[config.mk]
export PLATFORM = ihp-sg13g2
export DESIGN_NAME = debug_command_engine_flat
export DESIGN_NICKNAME = d
export VERILOG_FILES = /design/src/rtl/debug_cmd_pkg.sv /design/src/rtl/debug_command_engine_if.sv /design/src/rtl/debug_byte_shifter.sv /design/src/rtl/debug_command_engine.sv /design/src/flat_wrapper.sv
export SDC_FILE = /design/constraint.sdc
export NUM_CORES = 1
export LEC_CHECK = 0
export BUFFER_PORTS_ARGS = -buffer_cell sg13g2_buf_1
export CORE_AREA = 24 24 206 209
export CTS_CLUSTER_DIAMETER = 150
export DETAILED_ROUTE_END_ITERATION = 7
export DIE_AREA = 0 0 230 233
export GPL_TIMING_DRIVEN = 0
export PLACE_DENSITY_LB_ADDON = 0.3
export SETUP_SLACK_MARGIN = 0.2
export SLEW_MARGIN = 15
export SYNTH_ARGS = -nofsm -noshare
export SYNTH_HDL_FRONTEND = slang
export SYNTH_SLANG_ARGS = --single-unit
[constraint.sdc]
create_clock -name clock -period 2 [get_ports clock]
set_clock_uncertainty 0.1 [all_clocks]
set_input_delay 0 -clock clock [delete_from_list [all_inputs] [get_ports clock]]
set_output_delay 0 -clock clock [all_outputs]
set_load 0.03 [all_outputs]
[src/rtl/debug_cmd_pkg.sv]
// debug_cmd_pkg: opcodes, response codes and FSM states for the debug command engine
package debug_cmd_pkg;
  localparam logic [7:0] OP_HALT = 8'h01;
  localparam logic [7:0] OP_RUN = 8'h02;
  localparam logic [7:0] OP_WRITE = 8'h03;
  localparam logic [7:0] OP_READ = 8'h04;
  localparam logic [7:0] OP_STATUS = 8'h05;
  localparam logic [7:0] RSP_HALT = 8'h81;
  localparam logic [7:0] RSP_RUN = 8'h82;
  localparam logic [7:0] RSP_WRITE = 8'h83;
  localparam logic [7:0] RSP_READ = 8'h84;
  localparam logic [7:0] RSP_STATUS = 8'h85;
  localparam logic [7:0] RSP_BAD_OP = 8'hE0;
  localparam logic [7:0] RSP_NOT_HALTED = 8'hE1;
  localparam logic [7:0] RSP_TIMEOUT = 8'hE2;
  typedef enum logic [2:0] {IDLE, GET_ADDR, GET_DATA, CHECK, ACCESS, SEND} state_t;
endpackage

[src/rtl/debug_command_engine_if.sv]
// debug_command_engine_if: host byte link plus debug-unit bus seen by the engine
interface debug_command_engine_if;
  logic [7:0] rxData;
  logic rxValid;
  logic rxReady;
  logic [7:0] txData;
  logic txValid;
  logic txReady;
  logic dbgStall;
  logic dbgStb;
  logic dbgWe;
  logic [15:0] dbgAdr;
  logic [31:0] dbgDatOut;
  logic [31:0] dbgDatIn;
  logic dbgAck;
  logic dbgBreakpoint;
  logic halted;
  modport slave(
    input rxData, rxValid, txReady, dbgDatIn, dbgAck, dbgBreakpoint,
    output rxReady, txData, txValid, dbgStall, dbgStb, dbgWe, dbgAdr, dbgDatOut, halted
  );
  modport master(
    output rxData, rxValid, txReady, dbgDatIn, dbgAck, dbgBreakpoint,
    input rxReady, txData, txValid, dbgStall, dbgStb, dbgWe, dbgAdr, dbgDatOut, halted
  );
endinterface

[src/rtl/debug_byte_shifter.sv]
// debug_byte_shifter: 32-bit byte-wide load/shift register with a down-counting byte counter
module debug_byte_shifter (
  input  logic        clock,
  input  logic        reset,
  input  logic        load,
  input  logic        shift,
  input  logic [31:0] load_data,
  input  logic [2:0]  load_cnt,
  input  logic [7:0]  din,
  output logic [31:0] data,
  output logic [2:0]  cnt
);
  // load wins over shift; each shift moves one byte towards the MSB end
  always_ff @(posedge clock or negedge reset)
    if (!reset) begin
      data <= '0;
      cnt <= '0;
    end else if (load) begin
      data <= load_data;
      cnt <= load_cnt;
    end else if (shift) begin
      data <= {data[23:0], din};
      cnt <= cnt - 3'd1;
    end
endmodule

[src/rtl/debug_command_engine.sv]
// debug_command_engine: byte-serial host command decoder driving the debug unit bus
module debug_command_engine
  import debug_cmd_pkg::*;
#(
  parameter int ACK_TIMEOUT = 255,
  parameter bit STALL_ON_BREAKPOINT = 1'b1
) (
  input logic clock,
  input logic reset,
  debug_command_engine_if.slave bus
);
  state_t state, state_n;
  logic live, hdr, hdr_n, is_write, is_write_n, stall, bp_flag, bp_prev, halt_cmd, run_cmd;
  logic [7:0] code, code_n, sh_din;
  logic [15:0] adr, adr_n, timer, timer_n;
  logic [31:0] dat, dat_n, sh_ldata, sh_data;
  logic [2:0] sh_lcnt, sh_cnt;
  logic sh_load, sh_shift;
  logic rx_fire, tx_fire, bp_edge;

  debug_byte_shifter shifter (
    .clock(clock), .reset(reset), .load(sh_load), .shift(sh_shift),
    .load_data(sh_ldata), .load_cnt(sh_lcnt), .din(sh_din), .data(sh_data), .cnt(sh_cnt)
  );

  assign rx_fire = bus.rxValid & bus.rxReady;
  assign tx_fire = bus.txValid & bus.txReady;
  assign bp_edge = bus.dbgBreakpoint & ~bp_prev;
  assign bus.rxReady = live & (state == IDLE || state == GET_ADDR || state == GET_DATA);
  assign bus.txValid = state == SEND;
  assign bus.txData = hdr ? code : sh_data[31:24];
  assign bus.dbgStb = state == ACCESS;
  assign bus.dbgWe = state == ACCESS && is_write;
  assign bus.dbgAdr = adr;
  assign bus.dbgDatOut = dat;
  assign bus.dbgStall = stall;
  assign bus.halted = stall;

  // state register
  always_ff @(posedge clock or negedge reset)
    if (!reset) state <= IDLE;
    else state <= state_n;

  // next-state, operand assembly, bus access and response sequencing
  always_comb begin
    state_n = state;
    code_n = code;
    hdr_n = hdr;
    is_write_n = is_write;
    adr_n = adr;
    dat_n = dat;
    timer_n = timer;
    halt_cmd = 1'b0;
    run_cmd = 1'b0;
    sh_load = 1'b0;
    sh_shift = 1'b0;
    sh_ldata = '0;
    sh_lcnt = '0;
    sh_din = bus.rxData;
    case (state)
      IDLE: if (rx_fire) begin
        state_n = SEND;
        sh_load = 1'b1;
        case (bus.rxData)
          OP_HALT: begin halt_cmd = 1'b1; code_n = RSP_HALT; end
          OP_RUN: begin run_cmd = 1'b1; code_n = RSP_RUN; end
          OP_WRITE, OP_READ: begin
            state_n = GET_ADDR;
            is_write_n = bus.rxData == OP_WRITE;
            sh_lcnt = 3'd2;
          end
          OP_STATUS: begin
            code_n = RSP_STATUS;
            sh_ldata = {6'b0, bp_flag, stall, 24'b0};
            sh_lcnt = 3'd1;
          end
          default: code_n = RSP_BAD_OP;
        endcase
      end
      GET_ADDR: if (rx_fire) begin
        sh_shift = 1'b1;
        if (sh_cnt == 3'd1) begin
          adr_n = {sh_data[7:0], bus.rxData};
          state_n = is_write ? GET_DATA : CHECK;
          sh_load = is_write;
          sh_lcnt = 3'd4;
        end
      end
      GET_DATA: if (rx_fire) begin
        sh_shift = 1'b1;
        if (sh_cnt == 3'd1) begin
          dat_n = {sh_data[23:0], bus.rxData};
          state_n = CHECK;
        end
      end
      CHECK: begin
        timer_n = '0;
        state_n = stall ? ACCESS : SEND;
        code_n = stall ? code : RSP_NOT_HALTED;
        sh_load = ~stall;
      end
      ACCESS: begin
        timer_n = timer + 16'd1;
        if (bus.dbgAck) begin
          state_n = SEND;
          code_n = is_write ? RSP_WRITE : RSP_READ;
          sh_load = 1'b1;
          sh_ldata = bus.dbgDatIn;
          sh_lcnt = is_write ? 3'd0 : 3'd4;
        end else if (timer == 16'(ACK_TIMEOUT - 1)) begin
          state_n = SEND;
          code_n = RSP_TIMEOUT;
          sh_load = 1'b1;
        end
      end
      SEND: if (tx_fire) begin
        hdr_n = 1'b0;
        sh_shift = ~hdr;
        sh_din = 8'h00;
        state_n = (hdr ? sh_cnt == 3'd0 : sh_cnt == 3'd1) ? IDLE : SEND;
      end
      default: state_n = IDLE;
    endcase
    if (state_n == SEND && state != SEND) hdr_n = 1'b1;
  end

  // datapath registers, stall/breakpoint tracking; a breakpoint edge beats RUN
  always_ff @(posedge clock or negedge reset)
    if (!reset) begin
      live <= 1'b0;
      hdr <= 1'b0;
      is_write <= 1'b0;
      code <= '0;
      adr <= '0;
      dat <= '0;
      timer <= '0;
      stall <= 1'b0;
      bp_flag <= 1'b0;
      bp_prev <= 1'b0;
    end else begin
      live <= 1'b1;
      hdr <= hdr_n;
      is_write <= is_write_n;
      code <= code_n;
      adr <= adr_n;
      dat <= dat_n;
      timer <= timer_n;
      bp_prev <= bus.dbgBreakpoint;
      bp_flag <= bp_edge | (bp_flag & ~run_cmd);
      stall <= (bp_edge & STALL_ON_BREAKPOINT) | halt_cmd | (stall & ~run_cmd);
    end
endmodule

[src/flat_wrapper.sv]
// flat-port wrapper written by rule: the top's interface ports become plain ports
module debug_command_engine_flat import debug_cmd_pkg::*;
#(
  parameter int ACK_TIMEOUT = 255,
  parameter bit STALL_ON_BREAKPOINT = 1'b1
)
  (clock, reset, bus_rxData, bus_rxValid, bus_txReady, bus_dbgDatIn, bus_dbgAck, bus_dbgBreakpoint, bus_rxReady, bus_txData, bus_txValid, bus_dbgStall, bus_dbgStb, bus_dbgWe, bus_dbgAdr, bus_dbgDatOut, bus_halted);
  debug_command_engine_if bus_i ();
  input logic clock;
  input logic reset;
  input wire logic [$bits(bus_i.rxData)-1:0] bus_rxData;
  input wire logic [$bits(bus_i.rxValid)-1:0] bus_rxValid;
  input wire logic [$bits(bus_i.txReady)-1:0] bus_txReady;
  input wire logic [$bits(bus_i.dbgDatIn)-1:0] bus_dbgDatIn;
  input wire logic [$bits(bus_i.dbgAck)-1:0] bus_dbgAck;
  input wire logic [$bits(bus_i.dbgBreakpoint)-1:0] bus_dbgBreakpoint;
  output wire logic [$bits(bus_i.rxReady)-1:0] bus_rxReady;
  output wire logic [$bits(bus_i.txData)-1:0] bus_txData;
  output wire logic [$bits(bus_i.txValid)-1:0] bus_txValid;
  output wire logic [$bits(bus_i.dbgStall)-1:0] bus_dbgStall;
  output wire logic [$bits(bus_i.dbgStb)-1:0] bus_dbgStb;
  output wire logic [$bits(bus_i.dbgWe)-1:0] bus_dbgWe;
  output wire logic [$bits(bus_i.dbgAdr)-1:0] bus_dbgAdr;
  output wire logic [$bits(bus_i.dbgDatOut)-1:0] bus_dbgDatOut;
  output wire logic [$bits(bus_i.halted)-1:0] bus_halted;
  assign bus_i.rxData = bus_rxData;
  assign bus_i.rxValid = bus_rxValid;
  assign bus_i.txReady = bus_txReady;
  assign bus_i.dbgDatIn = bus_dbgDatIn;
  assign bus_i.dbgAck = bus_dbgAck;
  assign bus_i.dbgBreakpoint = bus_dbgBreakpoint;
  assign bus_rxReady = bus_i.rxReady;
  assign bus_txData = bus_i.txData;
  assign bus_txValid = bus_i.txValid;
  assign bus_dbgStall = bus_i.dbgStall;
  assign bus_dbgStb = bus_i.dbgStb;
  assign bus_dbgWe = bus_i.dbgWe;
  assign bus_dbgAdr = bus_i.dbgAdr;
  assign bus_dbgDatOut = bus_i.dbgDatOut;
  assign bus_halted = bus_i.halted;
  debug_command_engine #(.ACK_TIMEOUT(ACK_TIMEOUT), .STALL_ON_BREAKPOINT(STALL_ON_BREAKPOINT)) u_core (.clock(clock), .reset(reset), .bus(bus_i));
endmodule
After elaboration in Yosys (flattened, before gate mapping)
Index checks and enable logic that the tools add are counted.
Storage, ports and cells
  flip-flop bits (word level): 116
  input port bits: 46
  output and inout bits: 62
  word-level logic and storage cells: 121
Operators by class
  $add $sub $neg: 2
  equality and inequality tests: 18
  muxes and demuxes: 57
  bitwise gates (word level): 13
  reduce and logical (&&, ||, !) cells: 18
Operators with widths (count)
  2-to-1 mux 32 bit: 4
  case mux 32 bit (2 select lines): 1
  2-to-1 mux 8 bit: 7
  2-to-1 mux 3 bit: 18
  case mux 16 bit (2 select lines): 1
  case mux 8 bit (4 select lines): 1
  2-to-1 mux 26 bit: 1
  case mux 8 bit (3 select lines): 1
  2-to-1 mux 1 bit: 18
  case mux 3 bit (6 select lines): 1
  adder 16 x 1 -> 16 bit (second input constant): 1
  == test 16 x 8 -> 1 bit (second input constant): 1
  == test 8 x 2 -> 1 bit (second input constant): 2
  == test 8 x 3 -> 1 bit (second input constant): 2
  == test 3 bit (second input constant): 3
  case mux 3 bit (3 select lines): 1
  AND reduction 3 bit: 3
  == test 8 x 1 -> 1 bit (second input constant): 1
  nonzero test 2 bit: 4
  bitwise AND 1 bit: 6
  == test 3 x 1 -> 1 bit (second input constant): 2
  == test 3 x 2 -> 1 bit (second input constant): 2
  zero test 3 bit: 2
  AND reduction 5 bit: 1
  other kinds (15): 24

Longest topological paths before layout
Gate-level depths: netlist (run 1).
  depth in word-level cells: 11
  mapped depth: 11
  depth with buffers taken out: 7

Cells and area by module
Synthesis (run 1) repeated with hierarchy kept, for this count alone.
Second synthesis, totals
  cells, all modules: 553
  area total of the unflattened synthesis: 10223.9 um2
By module, submodules not included
  debug_command_engine: instances 1, cells each 363, area each 6890.9 um2, sequential area each 3821.1 um2
  debug_byte_shifter: instances 1, cells each 190, area each 3333.1 um2, sequential area each 1714.6 um2

Worst setup path after synthesis (run 1)
OpenSTA, ideal clock, no wires.
  path type: register -> register
  from: register u_core.timer[6]
  to: register u_core.code[0]
  library setup time: 122 ps
  arrival: 1183 ps
  data required time: 1778 ps
  slack: 595 ps
  stages on the path, launching flop included: 8
  buffers on the path: 1
  clock period less this slack: 1405 ps
  cells stage by stage: dfrbpq_1 nand4_1 nor4_2 nand4_1 and2_1 buf_4 a21oi_2 mux2_1
Between the ends
  cells in the longest elaborated chain, start to end: 3
Ends and longest elaborated chain
  start, declared: line debug_command_engine.sv:15  | logic [15:0] adr, adr_n, timer, timer_n;
  start signal, assigned: line debug_command_engine.sv:147  | timer <= timer_n;
  == test 16 x 8 -> 1 bit: line debug_command_engine.sv:110  | end else if (timer == 16'(ACK_TIMEOUT - 1)) begin
  != test 3 x 2 -> 1 bit (no line)
  AND reduction 5 bit (no line)
  end signal, assigned: line debug_command_engine.sv:144  | code <= code_n;
  end, declared: line debug_command_engine.sv:14  | logic [7:0] code, code_n, sh_din;
No other way between the ends.
A chain may end at the register's enable or synchronous reset.

Worst setup path after layout (run 1)
  from: register u_core.state[2]
  to: register u_core.is_write
Between the ends
  cells in the longest elaborated chain, start to end: 6
  elaborated cells between the ends (all ways): 8
  those cells by class: eq/ne (2); bitwise (2); reduce/logical (4)
Ends and longest elaborated chain
  start, declared: line debug_command_engine.sv:12  | state_t state, state_n;
  start signal, assigned: line debug_command_engine.sv:42  | else state <= state_n;
  == test 3 x 1 -> 1 bit / zero test 3 bit (equally long branches): line debug_command_engine.sv:29, debug_command_engine.sv:60
  logical OR 1 bit (2 in a row): line debug_command_engine.sv:29  | assign bus.rxReady = live & (state == IDLE || state == GET_ADDR || state == GET_DATA);
  bitwise AND 1 bit: line debug_command_engine.sv:29
  bitwise AND 1 bit: line debug_command_engine.sv:26  | assign rx_fire = bus.rxValid & bus.rxReady;
  AND reduction 3 bit (no line) (*)
  end signal, assigned: line debug_command_engine.sv:143  | is_write <= is_write_n;
  end, declared: line debug_command_engine.sv:13  | logic live, hdr, hdr_n, is_write, is_write_n, stall, bp_flag, bp_prev, halt_cmd, run_cmd;
Mark *: on every way between the ends. The rest lies on a longest branch, timed or not.

==> results.toml, run 1 <==
[run_status]
status = "finished, violations left"
violations = "fanout limit"

[route]
vias = 4920
finalWirelength_um = 25700
dr.pass1.iters = 4
vias_per_cell = 6.13
antenna_left = 0
wire_per_inst_um = 32.0
drc = 0
drtIter0Drc = 269

[timing]
period_minus_slack_ns = 1.75
rsz0062_at_grt = "yes"
drv_fanout = 1
tns_ns = 0
maxSlewViolCount = 0
setup_violations = 0
hold_violations = 0
maxSlewHeadroom = 0.829
max_freq_ghz = 0.571
tightestPinTransition_ns = 0.429
whs_ns = 0.0205
period_share = 0.875

[synthesis]
synth_simple_gate_area_frac = 0.128
synth_comb_area_leader = "compound AO/OA/AOI/OAI gates"
syn_inst = 519
ys_seq_area_frac = 0.564
synth-xor-area-share = 0.00443
ys_ff_latch = 113
netlist_area_sq_um = 9820
synth_cell_type_count = 34
ys_warn_count = 1
avgSynthCellArea_sq_um = 18.9
synth_mux_area_frac = 0.102
synth_compound_area_frac = 0.129
syn-num-nets = 565

[clock_tree]
clock_sinks = 113
clockBufferDepth = 3
cts_inserted_buffers = 49
cts-htree-levels = 5
clkLatencyLatePin_ns = 0.37
cts_tree = "built"
clk_pin_slew_worst_paths_ns = 0.02
root_buffer = "buf_8"

[placed_design]
gp_congestion = 0.530
hpwl_um = 19000
port_buffers = 104
placed_cells = 667

[setup_path]
cp_data_arrival_time_ns = 1.90
start_kind = "register"
path_max_fanout = 7
r2r_slack_ns = 0.25
crit_type = "reg2reg"
end_kind = "register"
critPathRequiredTime_ns = 2.15

[final_layout]
layout.nets = 835
n_antenna_cell = 0
area_growth_pct = 39.6
fillers = 2006
final_common_cell = "buf_1"
instances_no_fill = 802
drive_above_1_share = 0.133
final_cell_mix = "buf_1, dfrbpq_1, mux2_1"
final_util = 0.415

[floorplan]
rows = 48
die_height_um = 233
dieArea_sq_um = 53600
start_util = 0.298
core_region_area_sq_um = 33000
taps = 0
die_x_um = 230
pin_count = 108

[grt]
antenna_found_initial = 0
grt.total_usage = 0.0639
grt_pass1_vias = 5104
grt_max_degree = 17
grt-ovfl-total = 0
grt_pass1_wl_um = 38200

[power_and_ir_drop]
p_switching_mw = 2.60
power.internal_mw = 7.44
pwr-share-clk = 0.332
switching_share = 0.259
p_leak_nw = 1310
p_per_area_nw_per_um2 = 732
comb_power_share = 0.239
vdd_drop_max_mv = 15.4
fin_total_pwr_mw = 10.0
seq_power_share = 0.428

[flow_run]
maxCapViolCount = 0

[worst_hold_path]
hold_class = "in2reg"
## final timing paths
kind / start / to / cells after the start
setup reg to reg: u_core.state[2] / u_core.is_write / 10
max in group asynchronous: reset / u_core.timer[14] / 5
hold reg to reg: u_core.shifter.data[27] / u_core.shifter.data[27] / 2
setup / recovery: u_core.state[2] / u_core.is_write / 10
hold / removal: bus_dbgBreakpoint / u_core.bp_prev / 2
min in group asynchronous: reset / u_core.timer[3] / 3
## what timing repair did
item	in CTS	in global routing
hold endpoints to repair	61	0
hold buffers	46	0
setup endpoints to repair	68	57
pin swaps	3	10
gates resized for setup	22	23
setup buffers	2	23
## area by class of cell
class,count,area (sq um),area share
plain buffers,43,588,0.0429
clock inverters,15,81.6,0.00595
tie cells,1,7.26,0.000529
inverters,37,203,0.0148
flip-flops and latches,113,5540,0.404
clock buffers,49,1500,0.110
multi-input cells,325,3570,0.261
repair buffers,219,2220,0.162
## critical path, stage by stage (launching register included)
cell and delay [ns]:
dfrbpq_1 0.18, buf_8 0.08, buf_16 0.07, nand3b_1 0.10, buf_4 0.11, buf_1 0.09
nor4_2 0.26, nand2_2 0.13, a21oi_1 0.11, nor2_1 0.05, dlygate4sd3_1 0.37
## power by group through the flow
stage / Combinational, mW / Clock (mW) / Sequential, mW
2_1_floorplan: 1.28 / 0 / 4.40
3_3_place_gp: 2.03 / 0 / 4.33
3_5_place_dp: 2.15 / 0 / 4.32
4_1_cts: 2.27 / 3.36 / 4.30
5_1_grt: 2.62 / 3.49 / 4.35
6_report: 2.40 / 3.34 / 4.30
## kinds of logic (layout without fill, tap and decap cells)
group / after synthesis / after routing
XOR/XNOR: 3 / 3
other: 1 / 1
multiplexers: 55 / 55
flip-flops: 113 / 113
AO/OA/AOI/OAI: 127 / 127
AND/OR/NAND/NOR: 140 / 140
buffers and inverters: 80 / 363
## cells in the mapped netlist
master	count	area, sq um
nor4_2	3	65.3
a21o_1	6	76.2
o21ai_1	53	481
a221oi_1	5	72.6
a21oi_2	1	14.5
and2_1	7	63.5
nand3b_1	2	25.4
nor2b_1	17	154
buf_4	8	116
mux2_1	55	998
and4_1	1	14.5
and3_1	4	50.8
dfrbpq_1	113	5540
nor2_1	18	131
xnor2_1	2	29.0
inv_1	37	201
nor3_2	2	32.7
xor2_1	1	14.5
buf_2	10	90.7
nand2_1	49	356
nand2b_2	1	14.5
or2_2	1	10.9
tiehi	1	7.26
a22oi_1	32	347
nor3_1	14	127
nand2b_1	6	54.4
buf_8	8	189
or2_1	2	18.1
nand4_1	5	54.4
nand3_1	5	45.4
buf_1	17	123
a21oi_1	30	272
or4_1	1	14.5
nor4_1	2	21.8
## registers in the layout, indices dropped and copies added, names as in the netlist
| register | flops |
|---|---|
| u_core.hdr | 1 |
| u_core.bp_prev | 1 |
| u_core.state | 3 |
| u_core.is_write | 1 |
| u_core.live | 1 |
| u_core.bus.dbgStall | 1 |
| u_core.shifter.cnt | 3 |
| u_core.bus.dbgAdr | 16 |
| u_core.code | 5 |
| u_core.bp_flag | 1 |
| u_core.timer | 16 |
| u_core.bus.dbgDatOut | 32 |
| u_core.shifter.data | 32 |
## metrics by stage
stage	worst slack [ns]	instance area [sq um]
after floorplan	0.595	9820
after global placement	-1.04	10600
after detailed placement	-0.170	10900
after CTS	0.203	13400
after global routing	0.138	13700
final	0.249	13700
## routing by layer
metal   vias to the layer above  track usage  wire, um
Metal3                       83       0.0979     11000
Metal5                        -            0         0
Metal2                     2383        0.164     14300
Metal1                     2454            -         -
Metal4                        0            0       361
Power figures use the tool's default switching activity.
==> inputs of run 2 (changes only) <==
Settings changed: ABC_CLOCK_PERIOD_IN_PS set to 1600.
Clock period 2 ns to 1.6 ns, I/O delays scaled along.
==> run 2 against run 1 <==
The flow finishes with violations (fanout limit, setup timing). Die area is the same. Non-clock buffer count grew 50. Largest cell class unchanged. Sequential cell count is the same. Count of clock-buffer cells in the layout is the same. Cell count grew 6.2%. Global-route usage grew 0.060 points. Core utilization grew 4.3 points. Critical path type unchanged. Power grew 31%. Sequential share of layout area shrank 3.8 points. Highest routed layer unchanged. Clock power grew 25%. Sequential power grew 25%. Largest power group unchanged. Worst setup slack lost 0.36 ns.
==> results.toml, run 2 (synthesized netlist as in run 1, its figures left out) <==
[run_status]
status = "finished, violations left"
violations = "fanout limit, setup timing"

[flow_run]
maxCapViolCount = 0

[power_and_ir_drop]
p_per_area_nw_per_um2 = 866
comb_power_share = 0.271
p_leak_nw = 1270
power.internal_mw = 9.70
pwr-share-clk = 0.318
vdd_drop_max_mv = 14.4
p_switching_mw = 3.42
seq_power_share = 0.411
switching_share = 0.261

[timing]
maxSlewHeadroom = 0.816
setup_violations = 35
period_minus_slack_ns = 1.71
rsz0062_at_grt = "yes"
max_freq_ghz = 0.586
period_share = 1.07
hold_violations = 0
tns_ns = -1.71
drv_fanout = 1
finalWorstSetupSlack_ns = -0.107
tightestPinTransition_ns = 0.461
maxSlewViolCount = 0

[final_layout]
area_growth_pct = 54.2
layout.nets = 885
fin_area_sq_um = 15100
final_cell_mix = "buf_1, dfrbpq_1, mux2_1"
drive_above_1_share = 0.181
final_util = 0.459
n_antenna_cell = 0
final_common_cell = "buf_1"

[grt]
grt-ovfl-total = 0
antenna_found_initial = 0
grt_max_degree = 17
grt.total_usage = 0.0645
grt_pass1_vias = 5231
grt_pass1_wl_um = 38800

[route]
wire_per_inst_um = 31.2
drtIter0Drc = 358
vias_per_cell = 6.01
finalWirelength_um = 26600
dr.pass1.iters = 4
vias = 5122
antenna_left = 0
drc = 0

[clock_tree]
clkLatencyLatePin_ns = 0.38
clock_sinks = 113
clockBufferDepth = 3
cts_inserted_buffers = 49
root_buffer = "buf_8"
cts_tree = "built"
cts-htree-levels = 5
clk_pin_slew_worst_paths_ns = 0.02

[worst_hold_path]
min_path_cells = 2
hold_class = "in2reg"
min_from = "bus_dbgBreakpoint"
holdPathEnd = "u_core.bp_prev"

[floorplan]
die_x_um = 230
dieArea_sq_um = 53600
die_height_um = 233
start_util = 0.298
rows = 48
core_region_area_sq_um = 33000
taps = 0
pin_count = 108

[setup_path]
crit_top_cell = "buf_16"
end_kind = "register"
r2r-start = "u_core.state[2]"
critPathMaxStageDelay_ns = 0.18
crit_type = "reg2reg"
cp_num_buf_inv = 7
worstPathCellList = "buf_8 > buf_16 > nand3b_1 > buf_4 > nor4_2 > buf_4 > buf_16 > a221oi_1 > and2_2 > buf_8 > buf_16 > a221oi_1 > a21oi_1"
r2r_slack_ns = -0.11
start_kind = "register"
crit_slowest_cell = "dfrbpq_1"
path_delay_family = "buffers and inverters"
reg2reg_depth = 13
path_max_fanout = 6
regToRegEndpoint = "u_core.shifter.data[24]"
cp_data_arrival_time_ns = 1.86
critPathRequiredTime_ns = 1.75

[placed_design]
place_area_sq_um = 10900
gp_congestion = 0.524
hpwl_um = 18600
port_buffers = 104
## run 2: cell count changes in the layout (fill, tap and decap cells not counted), moves of 3 or more
cell	previous run	this run
buf_8	49	52
nor3_1	14	10
dfrbpq_1	113	109
dfrbpq_2	0	4
a21oi_1	29	25
nor3_2	2	6
buf_1	170	195
buf_16	19	44
a21oi_2	2	6
## run 2: what timing repair did
item                       CTS  global route
resized for setup           93            58
setup buffers               30            47
pin swaps                   32            30
hold endpoints to repair    60             0
setup endpoints to repair  113           105
hold buffers                45             0
## run 2: cell type report
type                    count  area, sq um
plain buffers              43          807
clock buffers              49         1500
clock inverters            15         81.6
fillers                  1858        17900
inverters                  37          207
multi-input cells         325         3650
flip-flops and latches    113         5540
tie cells                   1         7.26
repair buffers            269         3350
## run 2: power groups by stage
stage	clock network, mW	logic, mW	registers (mW)
6_report	4.17	3.56	5.39
5_1_grt	4.36	3.83	5.47
3_3_place_gp	0	2.54	5.42
2_1_floorplan	0	1.60	5.51
3_5_place_dp	0	2.68	5.40
4_1_cts	4.18	3.26	5.39
## run 2: routing by layer
layer / GRT usage / wire (um) / up-vias
Metal5: 0 / 0 / -
Metal4: 0.00275 / 1170 / 0
Metal3: 0.0974 / 10900 / 148
Metal2: 0.164 / 14600 / 2419
Metal1: - / - / 2555
## run 2: worst max-delay path by stage
stage	startpoint	to	cells after the start
detailed placement	u_core.state[2]	u_core.shifter.data[13]	14
global route	u_core.state[2]	u_core.shifter.data[13]	14
CTS	u_core.state[2]	u_core.shifter.data[13]	14
finish	u_core.state[2]	u_core.shifter.data[24]	13
floorplan	u_core.timer[5]	u_core.code[0]	7
global placement	reset	u_core.shifter.data[27]	1
## run 2: metrics by stage
step	power, mW	instances	hold WS, ns	setup slack, ns
after CTS	12.8	805	0.0107	-0.0615
after global placement	7.95	623	0.00258	-1.44
after floorplan	7.11	519	-0.0678	0.203
after global routing	13.7	852	-0.0375	-0.262
final	13.1	852	0.00844	-0.107
after detailed placement	8.08	666	0.000143	-0.586
==> inputs of run 3 (changes only) <==
--- a/constraint.sdc
+++ b/constraint.sdc
@@ -3,3 +3,3 @@
 set_input_delay 0 -clock clock [delete_from_list [all_inputs] [get_ports clock]]
 set_output_delay 0 -clock clock [all_outputs]
-set_load 0.03 [all_outputs]
+set_load 0.1 [all_outputs]
==> run 3 against run 2 <==
The flow still finishes with violations (fanout limit, setup timing). Combinational power is 31% higher. Global-route usage hardly changed. Via count is 1.9% lower. Non-clock buffer count is 17 lower. Clock power hardly changed. Critical path type unchanged. Highest routed layer unchanged. Routed wire length is 2.2% lower. Cell area is 3.1% lower. Sequential power hardly changed. Count of clock-buffer cells in the layout stayed put. Power is 8.4% higher. Fmax is 0.82% higher.
==> results.toml, run 3 (synthesized netlist as in run 1, its figures left out) <==
[route]
vias_per_cell = 6.02
wl_metal2_um = 14500
wl_metal4_um = 673
drtIter0Drc = 364
drc = 0
antenna_left = 0
finalWirelength_um = 26000
metal3_length_um = 10800
vias = 5027
dr.pass1.iters = 4
wire_per_inst_um = 31.2

[setup_path]
crit_slowest_cell = "a221oi_1"
critPathMaxStageDelay_ns = 0.21
cp_data_arrival_time_ns = 1.82
start_kind = "register"
r2r-start = "u_core.state[2]"
crit_type = "reg2reg"
worstPathCellList = "buf_8 > buf_16 > nand3b_1 > buf_4 > nor4_2 > buf_4 > buf_16 > a221oi_1 > and2_1 > buf_8 > buf_16 > buf_16 > o21ai_1 > a22oi_1"
r2r_slack_ns = -0.09
crit_start = "u_core.state[2]"
path_delay_family = "buffers and inverters"
cp_num_buf_inv = 8
crit_top_cell = "buf_16"
path_max_fanout = 8
end_kind = "register"
critPathRequiredTime_ns = 1.73

[timing]
period_share = 1.06
setup_violations = 35
hold_violations = 0
max_freq_ghz = 0.591
maxSlewHeadroom = 0.812
finalWorstSetupSlack_ns = -0.0930
maxSlewViolCount = 0
drv_fanout = 1
tightestPinTransition_ns = 0.472
rsz0062_at_grt = "yes"
period_minus_slack_ns = 1.69

[final_layout]
n_antenna_cell = 0
instances_no_fill = 835
final_cell_mix = "buf_1, dfrbpq_1, buf_8"
layout.nets = 868
fillers = 1884
area_growth_pct = 49.5
drive_above_1_share = 0.189
final_common_cell = "buf_1"
final_util = 0.445

[run_status]
status = "finished, violations left"
violations = "fanout limit, setup timing"

[placed_design]
port_buffers = 104
gp_congestion = 0.525
placed_cells = 666
hpwl_um = 18900

[clock_tree]
root_buffer = "buf_8"
clockBufferDepth = 3
cts_inserted_buffers = 49
cts-htree-levels = 5
clkLatencyLatePin_ns = 0.37
clock_sinks = 113
cts_tree = "built"
clk_pin_slew_worst_paths_ns = 0.03

[grt]
grt.total_usage = 0.0647
grt_pass1_wl_um = 39400
grt_pass1_vias = 5322
grt_max_degree = 17
grt-ovfl-total = 0
antenna_found_initial = 0

[floorplan]
core_region_area_sq_um = 33000
die_height_um = 233
die_x_um = 230
pin_count = 108
dieArea_sq_um = 53600
start_util = 0.298
rows = 48
taps = 0

[worst_hold_path]
hold_class = "in2async"

[flow_run]
maxCapViolCount = 0

[power_and_ir_drop]
p_leak_nw = 1290
vdd_drop_max_mv = 12.9
fin_total_pwr_mw = 14.2
p_per_area_nw_per_um2 = 969
## run 3: cell types whose count changed in the layout (fill, tap and decap cells not counted), sizes merged
cell,before,now
buf,316,301
dlygate4sd3,45,43
## run 3: repair_timing
action	in CTS	in global routing
setup buffers	50	12
gates resized for setup	123	23
hold buffers	43	0
pin swaps	33	10
endpoints found under the hold margin	60	0
setup endpoints to repair	116	114
## run 3: worst paths after layout
check,end,cells past startpoint
worst max-delay path,u_core.shifter.data[13],14
worst min-delay path,u_core.shifter.data[14],3
worst max register to register,u_core.shifter.data[13],14
worst min register to register,u_core.shifter.data[26],2
max in group asynchronous,u_core.bus.dbgDatOut[28],6
min in group clock,u_core.bp_prev,2
## run 3: metal layers
metal   track usage  part of all wire  up-vias
Metal1            -                 -     2519
Metal2        0.168              0.56     2399
Metal3       0.0970              0.42      109
Metal4     0.000648             0.026        0
Metal5            0                 0        -
## run 3: cell type report
class                   count  area (sq um)  area share
repair buffers            252          2950       0.201
multi-input cells         325          3640       0.248
clock inverters            15          81.6     0.00556
tie cells                   1          7.26    0.000494
plain buffers              43           749      0.0510
flip-flops and latches    113          5540       0.377
inverters                  37           209      0.0142
clock buffers              49          1500       0.102
## run 3: report_power, final
part	internal, mW	switching (mW)
Sequential	4.99	0.385
Combinational	1.79	2.88
Clock	2.99	1.19
Total	9.77	4.45
## run 3: tightest hold or removal path, cell delays in order
cell and delay (ns):
buf_1 0.05, buf_1 0.13, buf_1 0.18
## run 3: stage by stage
step / hold slack (ns) / setup TNS (ns) / instance area, sq um / setup WS [ns]
floorplan: -0.0678 / 0 / 9830 / 0.203
CTS: 0.0172 / -1.20 / 14500 / -0.0702
global route: 0.0266 / -4.11 / 14700 / -0.165
detailed placement: 0.00654 / -29.74 / 10900 / -0.621
finish: 0.0262 / -1.34 / 14700 / -0.0930
global placement: 0.00128 / -159.70 / 10600 / -1.46
